===== config.mk =====
export PLATFORM = ihp-sg13g2
export DESIGN_NAME = operand_bram_loader_flat
export DESIGN_NICKNAME = d
export VERILOG_FILES = /design/src/rtl/operand_bram_loader_if.sv /design/src/rtl/operand_bram_loader.sv /design/src/flat_wrapper.sv
export SDC_FILE = /design/constraint.sdc
export NUM_CORES = 1
export LEC_CHECK = 0
export CORE_AREA = 22 22 181 105
export CTS_BUF_LIST = sg13g2_buf_4
export CTS_CLUSTER_DIAMETER = 50
export DETAILED_ROUTE_END_ITERATION = 7
export DIE_AREA = 0 0 203 127
export DONT_BUFFER_PORTS = 1
export PLACE_DENSITY = 0.78
export SLEW_MARGIN = 30
export SYNTH_ARGS = -nofsm -noshare
export SYNTH_HDL_FRONTEND = slang
export SYNTH_SLANG_ARGS = --single-unit
export TNS_END_PERCENT = 1

===== constraint.sdc =====
create_clock -name clk -period 1.2 [get_ports clk]
set_input_delay 0.06 -clock clk [delete_from_list [all_inputs] [get_ports clk]]
set_output_delay 0.06 -clock clk [all_outputs]
set_load 0.01 [all_outputs]

===== src/rtl/operand_bram_loader_if.sv =====
// Word-stream handshake plus the two BRAM write ports of the operand loader.
// master = the loader (consumes the stream, drives BRAM ports); slave = source/BRAM side.
interface operand_bram_loader_if #(
   parameter int DATA_W = 32,
   parameter int ADDR_W = 5
);
   logic              s_valid;
   logic [DATA_W-1:0] s_data;
   logic              s_ready;

   logic              ena_A;
   logic              wea_A;
   logic [ADDR_W-1:0] addra_A;
   logic [DATA_W-1:0] dina_A;

   logic              ena_B;
   logic              wea_B;
   logic [ADDR_W-1:0] addra_B;
   logic [DATA_W-1:0] dina_B;

   modport master (
      input  s_valid, s_data,
      output s_ready,
      output ena_A, wea_A, addra_A, dina_A,
      output ena_B, wea_B, addra_B, dina_B
   );

   modport slave (
      output s_valid, s_data,
      input  s_ready,
      input  ena_A, wea_A, addra_A, dina_A,
      input  ena_B, wea_B, addra_B, dina_B
   );
endinterface


===== src/rtl/operand_bram_loader.sv =====
// Fills operand memories A/B from a word stream: even words go to A[k], odd words to B[k].
// Raises done once DEPTH pairs are stored so the read-side controller can start.
//
// state  | meaning
// IDLE   | waiting for start, stream not accepted
// LOAD_A | next accepted word goes to A[addr]
// LOAD_B | next accepted word goes to B[addr], completes a pair
// DONE   | DEPTH pairs stored, done held until the next start
module operand_bram_loader #(
   parameter int DATA_W = 32,
   parameter int ADDR_W = 5,
   parameter int DEPTH  = 32
) (
   input  logic                 clk,
   input  logic                 rst,
   input  logic                 start,
   operand_bram_loader_if.master bus,
   output logic                 busy,
   output logic                 done,
   output logic [ADDR_W:0]      pair_count
);

   typedef enum logic [1:0] {IDLE, LOAD_A, LOAD_B, DONE} state_t;

   localparam logic [ADDR_W-1:0] ADDR_ONE  = 1;
   localparam logic [ADDR_W-1:0] ADDR_LAST = ADDR_W'(DEPTH - 1);
   localparam logic [ADDR_W:0]   PAIR_ONE  = 1;

   state_t              state;
   state_t              state_nxt;
   logic [ADDR_W-1:0]   addr;
   logic                ready_q;
   logic                hs;
   logic                last;
   logic                restart;

   logic                ena_a_q;
   logic [ADDR_W-1:0]   addra_a_q;
   logic [DATA_W-1:0]   dina_a_q;
   logic                ena_b_q;
   logic [ADDR_W-1:0]   addra_b_q;
   logic [DATA_W-1:0]   dina_b_q;

   // ready is a flop, so the handshake never depends combinationally on s_valid
   assign hs      = bus.s_valid & ready_q;
   assign last    = (addr == ADDR_LAST);
   assign restart = start & ((state == IDLE) | (state == DONE));

   always_comb begin
      state_nxt = state;
      case (state)
         IDLE:    if (start) state_nxt = LOAD_A;
         LOAD_A:  if (hs)    state_nxt = LOAD_B;
         LOAD_B:  if (hs)    state_nxt = last ? DONE : LOAD_A;
         DONE:    if (start) state_nxt = LOAD_A;
         default: state_nxt = IDLE;
      endcase
   end

   always_ff @(posedge clk) begin
      if (rst) begin
         state      <= IDLE;
         addr       <= '0;
         ready_q    <= 1'b0;
         busy       <= 1'b0;
         done       <= 1'b0;
         pair_count <= '0;
         ena_a_q    <= 1'b0;
         addra_a_q  <= '0;
         dina_a_q   <= '0;
         ena_b_q    <= 1'b0;
         addra_b_q  <= '0;
         dina_b_q   <= '0;
      end else begin
         state   <= state_nxt;
         ready_q <= (state_nxt == LOAD_A) | (state_nxt == LOAD_B);
         busy    <= (state_nxt == LOAD_A) | (state_nxt == LOAD_B);
         ena_a_q <= 1'b0;
         ena_b_q <= 1'b0;

         if (restart) begin
            addr       <= '0;
            pair_count <= '0;
            done       <= 1'b0;
         end

         if (hs && state == LOAD_A) begin
            ena_a_q   <= 1'b1;
            addra_a_q <= addr;
            dina_a_q  <= bus.s_data;
         end

         // the last pair stops at DEPTH-1 instead of wrapping the address
         if (hs && state == LOAD_B) begin
            ena_b_q    <= 1'b1;
            addra_b_q  <= addr;
            dina_b_q   <= bus.s_data;
            pair_count <= pair_count + PAIR_ONE;
            if (last) done <= 1'b1;
            else      addr <= addr + ADDR_ONE;
         end
      end
   end

   assign bus.s_ready = ready_q;
   assign bus.ena_A   = ena_a_q;
   assign bus.wea_A   = ena_a_q;
   assign bus.addra_A = addra_a_q;
   assign bus.dina_A  = dina_a_q;
   assign bus.ena_B   = ena_b_q;
   assign bus.wea_B   = ena_b_q;
   assign bus.addra_B = addra_b_q;
   assign bus.dina_B  = dina_b_q;

endmodule

===== src/flat_wrapper.sv =====
// flat-port wrapper written by rule: the top's interface ports become plain ports
module operand_bram_loader_flat 
#(
   parameter int DATA_W = 32,
   parameter int ADDR_W = 5,
   parameter int DEPTH  = 32
)
  (clk, rst, start, busy, done, pair_count, bus_s_valid, bus_s_data, bus_s_ready, bus_ena_A, bus_wea_A, bus_addra_A, bus_dina_A, bus_ena_B, bus_wea_B, bus_addra_B, bus_dina_B);
  operand_bram_loader_if #(.DATA_W(DATA_W), .ADDR_W(ADDR_W)) bus_i ();
  input  logic clk;
  input  logic rst;
  input  logic start;
  output logic busy;
  output logic done;
  output logic [ADDR_W:0] pair_count;
  input wire logic [$bits(bus_i.s_valid)-1:0] bus_s_valid;
  input wire logic [$bits(bus_i.s_data)-1:0] bus_s_data;
  output wire logic [$bits(bus_i.s_ready)-1:0] bus_s_ready;
  output wire logic [$bits(bus_i.ena_A)-1:0] bus_ena_A;
  output wire logic [$bits(bus_i.wea_A)-1:0] bus_wea_A;
  output wire logic [$bits(bus_i.addra_A)-1:0] bus_addra_A;
  output wire logic [$bits(bus_i.dina_A)-1:0] bus_dina_A;
  output wire logic [$bits(bus_i.ena_B)-1:0] bus_ena_B;
  output wire logic [$bits(bus_i.wea_B)-1:0] bus_wea_B;
  output wire logic [$bits(bus_i.addra_B)-1:0] bus_addra_B;
  output wire logic [$bits(bus_i.dina_B)-1:0] bus_dina_B;
  assign bus_i.s_valid = bus_s_valid;
  assign bus_i.s_data = bus_s_data;
  assign bus_s_ready = bus_i.s_ready;
  assign bus_ena_A = bus_i.ena_A;
  assign bus_wea_A = bus_i.wea_A;
  assign bus_addra_A = bus_i.addra_A;
  assign bus_dina_A = bus_i.dina_A;
  assign bus_ena_B = bus_i.ena_B;
  assign bus_wea_B = bus_i.wea_B;
  assign bus_addra_B = bus_i.addra_B;
  assign bus_dina_B = bus_i.dina_B;
  operand_bram_loader #(.DATA_W(DATA_W), .ADDR_W(ADDR_W), .DEPTH(DEPTH)) u_core (.clk(clk), .rst(rst), .start(start), .bus(bus_i), .busy(busy), .done(done), .pair_count(pair_count));
endmodule

# Word level (Yosys, flattened, before mapping)
# Index checks and enable logic that the tools add are counted.
[totals] output_inout_bits=87 regBits=91 word_cells=43
[op_classes] n_addsub=2 n_bitwise=4 eq_ne=6 muxes=15 n_reduce_logical=5
[op_table] op="5-bit 2-to-1 mux" n=3
[op_table] op="6-bit 2-to-1 mux" n=2
[op_table] op="2-bit 2-to-1 mux" n=4
[op_table] op="6-bit by 1-bit adder with 6-bit output (second input constant)" n=1
[op_table] op="2-bit == test (second input constant)" n=3
[op_table] op="2-bit one-hot mux with 3 select lines" n=1
[op_table] op="5-bit by 1-bit adder with 5-bit output (second input constant)" n=1
[op_table] op="5-bit == test (second input constant)" n=1
[op_table] op="1-bit 2-to-1 mux" n=5
[op_table] op="2-bit by 1-bit == test with 1-bit output (second input constant)" n=2
[op_table] op="1-bit bitwise AND" n=2
[op_table] op="1-bit logical AND" n=2
[op_table] op="2-bit logical NOT" n=1
[op_table] op="1-bit bitwise OR" n=2
[op_table] op="2-bit nonzero test" n=1
[op_table] op="2-bit OR reduction" n=1

# Longest topological paths before layout
# Gate-level depths: netlist (run 1).
[logic_depth] word_depth=6 depth_mapped=6 mapped_depth_nobuf=4

# Worst setup path before layout (run 1)
# Ideal clock, no wire load.
[synth_path] kind="reg2reg" startpoint="register u_core.state[1]" endpoint="register u_core.pair_count[3]" setup_slack_ns=0.199 n_path_buf=1 stages_incl_launch_ff=6 arrival_ns=0.862 setup_time_ns=0.139 required_time_ns=1.061 path_cell_list="dfrbpq_1 > nand3_1 > or2_1 > buf_4 > or2_1 > a221oi_1"
[synth_between] elab_chain_len=4 elab_cells_between_ends=8 classes_between="2 x eq/ne; 1 x mux; 2 x bitwise; 3 x reduce/logical"
[synth_lines] element="start, declared" line_no="operand_bram_loader.sv:29" rtl="state_t state;"
[synth_lines] element="start signal, assigned" line_no="operand_bram_loader.sv:75" rtl="state <= state_nxt;"
[synth_lines] element="2-bit == test / 2-bit logical NOT (equally long branches)" line_no="operand_bram_loader.sv:47" rtl="assign restart = start & ((state == IDLE) | (state == DONE));"
[synth_lines] element="1-bit bitwise OR" line_no="operand_bram_loader.sv:47"
[synth_lines] element="1-bit bitwise AND" line_no="operand_bram_loader.sv:47"
[synth_lines] element="2-bit nonzero test (no line)"
[synth_lines] element="end signal, assigned" line_no="operand_bram_loader.sv:98" rtl="pair_count <= pair_count + PAIR_ONE;"
[synth_lines] element="end, declared" line_no="operand_bram_loader.sv:20" rtl="output logic [ADDR_W:0] pair_count"
# Several ways; a longest one is shown, not always the timed one.
# A chain may end at the register's enable or synchronous reset.

# Worst setup path in the final report (run 1)
[layout_path] startpoint="register u_core.state[1]" endpoint="register u_core.dina_a_q[12], in the netlist u_core.bus.dina_A[12]"
[layout_between] elab_chain_len=2
[layout_lines] element="2-bit by 1-bit == test with 1-bit output" line_no="operand_bram_loader.sv:87" rtl="if (hs && state == LOAD_A) begin"
[layout_lines] element="1-bit logical AND" line_no="operand_bram_loader.sv:87"
[layout_lines] element="end signal, assigned" line_no="operand_bram_loader.sv:90" rtl="dina_a_q <= bus.s_data;"
[layout_lines] element="end, declared" line_no="operand_bram_loader.sv:39" rtl="logic [DATA_W-1:0] dina_a_q;"
# Every way passes these cells.

==> summary.md, run 1 <==
- **Top-Level Pins** 123
- **Root Buffer** sg13g2_buf_4
- **Final Skew** 0.00433 ns
- **drt first-iter violations** 113
- **max-capacitance violation count** 0
- **maximum cell stage delay along the critical path** 0.19 ns
- **post-synthesis instance area** 0.00728 mm2
- **switching power share of the total** 14.3%
- **total power density per cell area** 625 mW/mm2
- **clock group share of total power** 21.1%
- **mean area per synthesized cell** 17.1 um2
- **final-report setup violation count** 0
- **Total Die Area** 0.0258 mm2
- **min Tclk post-route** 1.12 ns
- **combinational family with the most area after synthesis** simple AND/OR/NAND/NOR gates
- **register cell area after layout** 0.00446 mm2
- **most frequent CP cell** sg13g2_buf_2
- **area inside the core boundary** 0.0126 mm2
- **Primary FF master, synth** sg13g2_dfrbpq_1
- **total area of multi-input combinational cells** 0.00245 mm2
- **classification of the worst-slack hold path** in2reg
- **fraction of the mapped netlist area in compound gates** 12.4%
- **data arrival time of the critical path** 1.27 ns
- **Core Rows** 21
- **status** finished with violations
- **remaining global-route overflow** 0
- **sw power** 792 uW
- **post-DR vias/cell** 5.46
- **area share of and/or/nand/nor cells after synthesis** 20.6%
- **Port Buf Inserts** 0
- **Residual DRC** 0
- **Top delay family on crit path** buffers and inverters
- **sequential share of the synthesized area** 61.2%
- **clock latency on the worst-skew pair** 0.29 ns
- **maximum operating frequency** 894 MHz
- **XOR/XNOR Fraction of Synth Area** 0.598%
- **antenna viol nets, final** 0
- **routed length per instance** 25.9 um
- **Bufs and invs on worst path** 4
- **fraction of the cycle the final worst path needs** 93.3%
- **GRT Util Overall** 7.64%
- **critical-path cell list** buf_1, inv_1, nand3_1, buf_2, buf_2, nand2_1, a21oi_1
- **number of search-and-repair iterations in the first detailed-routing pass** 4
- **initial core utilization** 57.7%
- **violated checks** fanout limit
- **non-filler instance count after layout** 582
- **data required time of the critical path** 1.36 ns
- **H-tree depth** 4
- **vias after detailed routing** 3177
- **TritonCTS clock tree** done
- **multiplexer share of the synthesized area** 0%
- **Max VDD drop** 11100 uV
- **overall routed net length** 15.1 mm
- **ant diodes** 0
- **sequential share of power** 74.8%
- **Critical Path Sink Type** flop
- **slowest stage cell on the critical path** sg13g2_dfrbpq_1
- **first-pass GRT wire length** 22.1 mm
- **fraction of layout cells with a size suffix above 1** 6.19%
- **Final Wtd Congestion** 0.558
- **Max FO, Critical Path** 8
- **number of clock sinks** 91
- **HPWL after DPL** 11.3 mm
- **via count of the first global-routing pass** 3130
- **CTS Buf Count** 17
- **Worst-path clk slew** 0.05 ns
- **number of synthesis warnings** 1
- **cell count after synthesis** 426
- **leakage dissipation** 277 nW
- **post-route core utilization** 70.3%
- **die height** 127 um
- **pins over their fanout limit** 2
- **Power Total** 5.54 mW
- **worst hold slack across all endpoints** 0.0244 ns
- **final hold viol count** 0
- **Startpoint Class** flop
- **internal power component** 4.75 mW
- **final layout net count** 615
- **buffer depth of the longest clock path** 2
- **Placed Instances** 523
- **# Post-CTS Setup Buffers** 0
- **Pins Over Slew Limit** 0
- **synthesis-to-layout area growth** 21.7%
- **post-synthesis cell type count** 26
- **worst relative slew slack** 89.1%
- **number of well taps** 0
- **number of antenna violations at the first check in global routing** 0
- **largest net degree at the start of global routing** 90
- **combinational fraction of design power** 4.1%
- **path type of the worst setup path** reg2reg
- **Die X** 203 um
- **slew at the pin with the worst max-slew slack** 0.274 ns
- **#FFs+latches synth** 91
- **filler instances** 585
[registers in the layout, indices dropped and copies added (netlist names)]
signal	flops
u_core.pair_count	6
u_core.busy	1
u_core.bus.dina_B	32
u_core.bus.ena_B	1
u_core.bus.addra_A	5
u_core.bus.ena_A	1
u_core.addr	5
u_core.done	1
u_core.bus.addra_B	5
u_core.bus.dina_A	32
u_core.state	2
[placed cells by master, fill, tap and decap left out, drive strengths merged]
| cell | Yosys | routed |
|---|---|---|
| a221oi | 3 | 3 |
| nand4 | 1 | 1 |
| and2 | 2 | 2 |
| buf | 32 | 57 |
| a21o | 3 | 3 |
| or2 | 3 | 3 |
| a22oi | 2 | 2 |
| nand3 | 8 | 8 |
| nor3 | 2 | 2 |
| nand2b | 2 | 2 |
| nor4 | 5 | 5 |
| and4 | 2 | 2 |
| dfrbpq | 91 | 91 |
| inv | 8 | 13 |
| dlygate4sd3 | 0 | 36 |
| and3 | 1 | 1 |
| nor2 | 7 | 7 |
| a21oi | 85 | 85 |
| nand2 | 160 | 160 |
| o21ai | 3 | 3 |
| nand3b | 2 | 2 |
| xnor2 | 3 | 3 |
| tiehi | 1 | 91 |
[metrics by stage]
step                worst slack [ns]  TNS [ns]  instance area [um2]
global placement               0.118         0                 7950
finish                        0.0810         0                 8870
CTS                           0.0494         0                 8500
floorplan                      0.199         0                 7940
global route                 -0.0172   -0.0346                 8870
detailed placement            0.0661         0                 7950
[power groups by stage]
stage	Combinational, mW	Sequential (mW)	Clock (mW)
global route	0.253	4.14	1.32
floorplan	0.106	4.19	0
finish	0.229	4.14	1.17
global placement	0.101	4.20	0
CTS	0.143	4.14	1.21
detailed placement	0.103	4.20	0
[path summary, 6_finish.rpt]
kind                   startpoint               endpoint  slack, ns  cells past startpoint
hold / removal        bus_s_valid        u_core.state[1]       0.02                      3
hold reg to reg    u_core.addr[1]         u_core.addr[1]       0.33                      2
setup reg to reg  u_core.state[1]  u_core.bus.dina_A[12]       0.08                      7
setup / recovery  u_core.state[1]  u_core.bus.dina_A[12]       0.08                      7
[worst register-to-register path: cells and delay by family (launching register included)]
kind / cells / stage delay, ns
AOI/OAI and AO/OA: 1 / 0.10
DFF: 1 / 0.19
and+or+nand+nor: 2 / 0.18
buffers and inverters: 4 / 0.52
[kinds of logic after synthesis]
group,after synthesis
AND/OR/NAND/NOR,195
flip-flops,91
buffers and inverters,40
XOR/XNOR,3
AO/OA/AOI/OAI,96
other,1
[synth_stat cells, types with 4 or more instances]
library cell     number  area [um2]
sg13g2_nor2_1         6        43.5
sg13g2_a21oi_1       85         771
sg13g2_buf_4          4        58.1
sg13g2_nor4_1         5        54.4
sg13g2_inv_1          8        43.5
sg13g2_nand3_1        8        72.6
sg13g2_dfrbpq_1      91        4460
sg13g2_buf_2          9        81.6
sg13g2_buf_1         16         116
sg13g2_nand2_1      160        1160
[metal layers]
layer	vias to the layer above	routed length (um)	GRT usage (%)
Metal1	1697	-	-
Metal2	1443	8580	20.1
Metal3	37	6350	11.6
Metal4	0	160	0
Metal5	-	0	0
[repair_timing]
action                                  4_1_cts  5_1_grt
endpoints found under the setup margin        0       13
resized for setup                             0        4
hold buffers                                 17       20
endpoints found under the hold margin        91       88
[final cells by class]
class / instances / area share, %
multi-input cells: 294 / 27.6
clock inverters: 5 / 0.307
repair buffers: 76 / 11.1
flip-flops and latches: 91 / 50.3
tie cells: 91 / 7.45
inverters: 8 / 0.491
clock buffers: 17 / 2.78
Note: power is estimated with default switching activity, not from simulation.
==> inputs of run 2 (changes only) <==
==> constraint.sdc (replaced) <==
create_clock -name clk -period 1.2 [get_ports clk]
set_input_delay 0.24 -clock clk [delete_from_list [all_inputs] [get_ports clk]]
set_output_delay 0.24 -clock clk [all_outputs]
set_load 0.01 [all_outputs]
==> summary.md, run 2 (synthesized netlist as in run 1, its figures left out) <==
- **status** finished with violations, unchanged
- **violated checks** fanout limit, unchanged
- **number of clock sinks** 91, unchanged
- **Residual DRC** 0, unchanged
- **overall routed net length** 14.6 mm, was 15.1 mm
- **Critical Path Start** u_core.state[1], unchanged
- **depth of the worst register-to-register path** 6, was 7
- **worst relative slew slack** 91.4%, was 89.1%
- **area inside the core boundary** 0.0126 mm2, unchanged
- **Pins Over Slew Limit** 0, unchanged
- **Worst-path clk slew** 0.05 ns, about the same
- **worst setup slack after layout** 0.103 ns, was 0.0810 ns
- **drt first-iter violations** 119, was 113
- **maximum operating frequency** 912 MHz, was 894 MHz
- **filler instances** 634, was 585
- **routed length per instance** 26.5 um, was 25.9 um
- **min Tclk post-route** 1.10 ns, was 1.12 ns
- **Top-Level Pins** 123, unchanged
- **Max VDD drop** 7540 uV, was 11100 uV
- **largest net degree at the start of global routing** 90, unchanged
- **Final Skew** 0.00512 ns, was 0.00433 ns
- **number of well taps** 0, unchanged
- **number of antenna violations at the first check in global routing** 0, unchanged
- **pins over their fanout limit** 1, was 2
- **Root Buffer** sg13g2_buf_4, unchanged
- **data required time of the critical path** 1.37 ns, was 1.36 ns
- **Final Wtd Congestion** 0.569, was 0.558
- **ant diodes** 0, unchanged
- **path type of the worst setup path** reg2reg, unchanged
- **H-tree depth** 4, unchanged
- **Placed Instances** 526, was 523
- **slew at the pin with the worst max-slew slack** 0.216 ns, was 0.274 ns
- **final layout net count** 583, was 615
- **TritonCTS clock tree** done, unchanged
- **total negative slack** 0 ns, unchanged
- **synthesis-to-layout area growth** 14.0%, was 21.7%
- **fraction of layout cells with a size suffix above 1** 6.91%, was 6.19%
- **startpoint of the worst-slack reg-to-reg timing path** u_core.state[1], unchanged
- **initial core utilization** 57.7%, unchanged
- **via count of the first global-routing pass** 3104, was 3130
- **remaining global-route overflow** 0, unchanged
- **Port Buf Inserts** 0, unchanged
- **Max FO, Critical Path** 8, unchanged
- **HPWL after DPL** 11.5 mm, was 11.3 mm
- **Startpoint Class** flop, unchanged
- **final-report setup violation count** 0, unchanged
- **clock latency on the worst-skew pair** 0.29 ns, about the same
- **Core Rows** 21, unchanged
- **data arrival time of the critical path** 1.27 ns, about the same
- **vias after detailed routing** 3071, was 3177
- **GRT Util Overall** 7.70%, was 7.64%
- **antenna viol nets, final** 0, unchanged
- **number of cells on the worst hold path** 1, was 3
- **max-capacitance violation count** 0, unchanged
- **Total Die Area** 0.0258 mm2, unchanged
- **classification of the worst-slack hold path** in2reg, unchanged
- **flop-to-flop setup slack** 0.10 ns, was 0.08 ns
- **most common cell after layout, fill and taps aside** sg13g2_nand2_1, unchanged
- **leakage dissipation** 297 nW, was 277 nW
- **destination of the worst register-to-register timing path** u_core.bus.dina_B[27], was u_core.bus.dina_A[12]
- **first-pass GRT wire length** 22.2 mm, was 22.1 mm
- **unrepaired setup endpoints after global routing** false
- **non-filler instance count after layout** 550, was 582
- **worst-case setup slack after placement** 0.00957 ns, was 0.0661 ns
- **die height** 127 um, unchanged
- **total power density per cell area** 654 mW/mm2, was 625 mW/mm2
- **termination of the worst setup path** u_core.bus.dina_B[27], was u_core.bus.dina_A[12]
- **most frequent cells in the layout** sg13g2_nand2_1, sg13g2_dfrbpq_1, sg13g2_tiehi, unchanged
- **CTS Buf Count** 17, unchanged
- **fraction of the cycle the final worst path needs** 91.4%, was 93.3%
- **Die X** 203 um, unchanged
- **final hold viol count** 0, unchanged
- **Critical Path Sink Type** flop, unchanged
- **buffer depth of the longest clock path** 2, unchanged
- **post-DR vias/cell** 5.58, was 5.46
- **number of search-and-repair iterations in the first detailed-routing pass** 4, unchanged
==> run 2: cell types whose count changed in the layout (fill, tap and decap cells not counted) <==
cell	before	now
sg13g2_nor4_1	5	4
sg13g2_nor4_2	0	1
sg13g2_buf_1	23	26
sg13g2_buf_2	13	12
sg13g2_buf_4	18	20
sg13g2_nand2_1	160	159
sg13g2_buf_16	1	0
sg13g2_nand2_2	0	1
sg13g2_dlygate4sd3_1	36	1
==> run 2: what timing repair did <==
item	CTS	global route
endpoints found under the setup margin	3	28
endpoints found under the hold margin	0	1
setup buffers	1	0
pin swaps	1	1
gates resized for setup	0	8
hold buffers	0	1
==> run 2: critical path, cell delays in order (launching register included) <==
cell	delay [ns]
sg13g2_dfrbpq_1	0.24
sg13g2_nand3_1	0.16
sg13g2_or2_2	0.21
sg13g2_buf_4	0.12
sg13g2_buf_1	0.11
sg13g2_nand2_1	0.05
sg13g2_a21oi_1	0.08
==> run 2: worst min path at each step <==
stage | start | to | slack (ns)
floorplan | u_core.addr[1] | u_core.addr[1] | 0.30
global placement | u_core.addr[1] | u_core.addr[1] | 0.32
detailed placement | rst | u_core.bus.dina_A[3] | 0.33
CTS | rst | u_core.bus.dina_A[3] | 0.007
global route | bus_s_data[16] | u_core.bus.dina_B[16] | 0.008
finish | rst | u_core.bus.dina_B[3] | 0.005
==> run 2: final cells by class <==
cell class	count	area [um2]	area share, %
Timing Repair Buffer	44	405	4.87
Multi-Input combinational cell	294	2460	29.7
Inverter	8	43.5	0.524
Clock inverter	5	27.2	0.328
Sequential cell	91	4460	53.7
Clock buffer	17	247	2.97
Tie cell	91	660	7.95
==> run 2: report_power, final <==
part | total (mW) | internal (mW) | switching (mW)
clock | 1.18 | 0.529 | 0.647
sequential | 4.14 | 4.12 | 0.0199
combinational | 0.115 | 0.0322 | 0.0824
==> run 2: metrics by stage <==
step / cell area, um2 / power (mW) / utilization (%) / hold slack [ns]
3_5_place_dp: 7980 / 4.31 / 63.3 / 0.328
6_report: 8300 / 5.43 / 65.8 / 0.00491
5_1_grt: 8300 / 5.60 / 65.8 / 0.00843
4_1_cts: 8260 / 5.46 / 65.5 / 0.00715
3_3_place_gp: 7980 / 4.30 / 63.3 / 0.319
2_1_floorplan: 7940 / 4.30 / - / 0.296
==> run 2: routing by layer <==
metal   wire length (um)  part of all wire [%]  vias up  GRT usage, %
Metal1                 -                     -     1627             -
Metal2              8080                    55     1413          20.0
Metal3              6390                    44       28          11.9
Metal4               101                  0.69        3             0
Metal5                 6                 0.041        -             0
==> inputs of run 3 (changes only) <==
Settings changed: ABC_AREA set to 1, CORE_AREA 22 22 181 105 to 22 22 179 104, DIE_AREA 0 0 203 127 to 0 0 201 126.
==> summary.md, run 3 <==
- **max-capacitance violation count** 0, unchanged
- **area inside the core boundary** 0.0124 mm2, was 0.0126 mm2
- **final layout net count** 565, was 583
- **post-DR vias/cell** 5.60, was 5.58
- **worst relative slew slack** 92.6%, was 91.4%
- **library cell with the largest summed area after synthesis** sg13g2_dfrbpq_1, unchanged
- **drt first-iter violations** 101, was 119
- **synthesis-to-layout area growth** 15.8%, was 14.0%
- **top-count cell post-synth** sg13g2_dfrbpq_1, was sg13g2_nand2_1
- **Root Buffer** sg13g2_buf_4, unchanged
- **buffer depth of the longest clock path** 2, unchanged
- **violated checks** fanout limit, unchanged
- **sequential share of the synthesized area** 62.3%, was 61.2%
- **remaining global-route overflow** 0, unchanged
- **HPWL after DPL** 12.2 mm, was 11.5 mm
- **Total Die Area** 0.0253 mm2, was 0.0258 mm2
- **path type of the worst setup path** reg2reg, unchanged
- **data required time of the critical path** 1.37 ns, about the same
- **H-tree depth** 4, unchanged
- **final-report setup violation count** 0, unchanged
- **cell count after synthesis** 396, was 426
- **switching power share of the total** 14.6%, was 13.8%
- **Final Skew** 0.00392 ns, was 0.00512 ns
- **Startpoint Class** flop, unchanged
- **fraction of the cycle the final worst path needs** 90.9%, was 91.4%
- **slew at the pin with the worst max-slew slack** 0.185 ns, was 0.216 ns
- **depth of the worst register-to-register path** 8, was 6
- **GRT Util Overall** 7.97%, was 7.70%
- **Residual DRC** 0, unchanged
- **fraction of layout cells with a size suffix above 1** 9.40%, was 6.91%
- **min Tclk post-route** 1.09 ns, was 1.10 ns
- **number of search-and-repair iterations in the first detailed-routing pass** 4, unchanged
- **number of clock sinks** 91, unchanged
- **combinational fraction of design power** 3.7%, was 2.1%
- **initial core utilization** 57.7%, about the same
- **Primary FF master, synth** sg13g2_dfrbpq_1, unchanged
- **Max FO, Critical Path** 7, was 8
- **Final Wtd Congestion** 0.558, was 0.569
- **die height** 126 um, was 127 um
- **clock latency on the worst-skew pair** 0.28 ns, was 0.29 ns
- **Max VDD drop** 10800 uV, was 7540 uV
- **worst min-delay path endpoint** u_core.bus.ena_B, was u_core.bus.dina_B[3]
- **number of synthesis warnings** 1, unchanged
- **#FFs+latches synth** 91, unchanged
- **total area of multi-input combinational cells** 0.00200 mm2, was 0.00246 mm2
- **most common library cells after synthesis** sg13g2_dfrbpq_1, sg13g2_a21oi_1, sg13g2_o21ai_1, was sg13g2_nand2_1, sg13g2_dfrbpq_1, sg13g2_a21oi_1
- **most frequent cells in the layout** sg13g2_dfrbpq_1, sg13g2_tiehi, sg13g2_a21oi_1, was sg13g2_nand2_1, sg13g2_dfrbpq_1, sg13g2_tiehi
- **TritonCTS clock tree** done, unchanged
- **Die X** 201 um, was 203 um
- **CTS Buf Count** 17, unchanged
- **post-synthesis cell type count** 25, was 26
- **unrepaired setup endpoints after global routing** false, unchanged
- **Port Buf Inserts** 0, unchanged
- **filler instances** 632, was 634
- **maximum operating frequency** 917 MHz, was 912 MHz
- **internal power component** 4.76 mW, was 4.69 mW
- **total negative slack** 0 ns, unchanged
- **ant diodes** 0, unchanged
- **leading post-synthesis cells by cell area** sg13g2_dfrbpq_1, sg13g2_a21oi_1, sg13g2_o21ai_1, was sg13g2_dfrbpq_1, sg13g2_nand2_1, sg13g2_a21oi_1
- **routed length per instance** 27.6 um, was 26.5 um
- **Worst-path clk slew** 0.05 ns, about the same
- **Core Rows** 21, unchanged
- **post-synthesis instance area** 0.00716 mm2, was 0.00728 mm2
- **data arrival time of the critical path** 1.26 ns, was 1.27 ns
- **post-route core utilization** 66.7%, was 65.8%
- **status** finished with violations, unchanged
- **overall routed net length** 14.7 mm, was 14.6 mm
- **share of the synthesized area in the top cell type** 62.3%, was 61.2%
- **via count of the first global-routing pass** 3167, was 3104
- **first-pass GRT wire length** 22.2 mm, about the same
- **mean area per synthesized cell** 18.1 um2, was 17.1 um2
- **number of well taps** 0, unchanged
- **register cell area after layout** 0.00446 mm2, unchanged
- **largest net degree at the start of global routing** 17, was 90
- **number of cells on the worst hold path** 1, unchanged
- **clock group share of total power** 20.7%, was 21.6%
- **leakage dissipation** 291 nW, was 297 nW
- **destination of the worst register-to-register timing path** u_core.pair_count[3], was u_core.bus.dina_B[27]
- **number of antenna violations at the first check in global routing** 0, unchanged
- **sw power** 815 uW, was 749 uW
- **antenna viol nets, final** 0, unchanged
- **final hold viol count** 0, unchanged
- **startpoint of the worst-slack reg-to-reg timing path** u_core.state[0], was u_core.state[1]
- **sequential share of power** 75.6%, was 76.2%
- **# Post-CTS Setup Buffers** 0, was 1
- **Top-Level Pins** 123, unchanged
- **vias after detailed routing** 2981, was 3071
- **Critical Path Sink Type** flop, unchanged
- **classification of the worst-slack hold path** in2reg, unchanged
- **worst hold path startpoint** rst, unchanged
- **flop-to-flop setup slack** 0.11 ns, was 0.10 ns
- **pins over their fanout limit** 1, unchanged
- **Pins Over Slew Limit** 0, unchanged
- **total power density per cell area** 672 mW/mm2, was 654 mW/mm2
## run 3: cell families after synthesis
group           after synthesis  synth area share (%)
compound gates              165                  21.0
flops                        91                  62.3
buf+inv                      80                  9.68
simple gates                 58                  6.76
xor+xnor                      1                 0.203
other cells                   1                 0.101
## run 3: power by group through the flow
stage	registers [mW]	clock network (mW)	logic, mW
after floorplan	4.25	0	0.142
after global placement	4.26	0	0.186
after detailed placement	4.27	0	0.193
after CTS	4.21	1.19	0.199
after global routing	4.21	1.28	0.234
final	4.21	1.16	0.206
## run 3: repair_timing
item	4_1_cts	5_1_grt
hold endpoints to repair	8	0
hold buffers	1	0
resized for setup	0	0
setup endpoints to repair	0	0
## run 3: through the flow
stage	power (mW)	setup slack [ns]	instances	hold WS [ns]	area, um2
3_3_place_gp	4.45	0.175	509	0.300	8000
6_report	5.57	0.110	532	0.0395	8290
5_1_grt	5.72	0.0173	532	0.000499	8290
3_5_place_dp	4.46	0.141	509	0.301	8000
2_1_floorplan	4.39	0.354	486	0.286	7810
4_1_cts	5.60	0.112	532	0.0182	8290
## run 3: cell type report
class / count / area share (%)
multi-input cells: 224 / 24.2
tie cells: 91 / 7.97
clock inverters: 5 / 0.328
clock buffers: 17 / 2.98
flip-flops and latches: 91 / 53.8
repair buffers: 53 / 7.18
inverters: 51 / 3.61
## run 3: how the worst max path moves through the flow
stage	cells past startpoint	endpoint	slack, ns	start
after floorplan	6	u_core.bus.addra_A[0]	0.35	bus_s_valid
after global placement	6	u_core.bus.dina_A[17]	0.17	bus_s_valid
after detailed placement	6	u_core.bus.dina_A[17]	0.14	bus_s_valid
after CTS	9	u_core.pair_count[3]	0.11	u_core.state[1]
after global routing	7	u_core.bus.dina_B[9]	0.02	u_core.state[0]
final	8	u_core.pair_count[3]	0.11	u_core.state[0]
## run 3: critical path: stages, from the launching register on
cell             delay (ns)
sg13g2_dfrbpq_1        0.23
sg13g2_nor2_2          0.11
sg13g2_inv_2           0.05
sg13g2_nor2_2          0.12
sg13g2_buf_8           0.13
sg13g2_buf_1           0.10
sg13g2_nor2_2          0.09
sg13g2_a22oi_1         0.09
sg13g2_nor2_1          0.06
## run 3: metal layers
metal,vias up,track usage (%),routed length (um)
Metal4,0,0,194
Metal2,1361,16.9,6780
Metal3,49,15.1,7730
Metal1,1571,-,-
Metal5,-,0,0
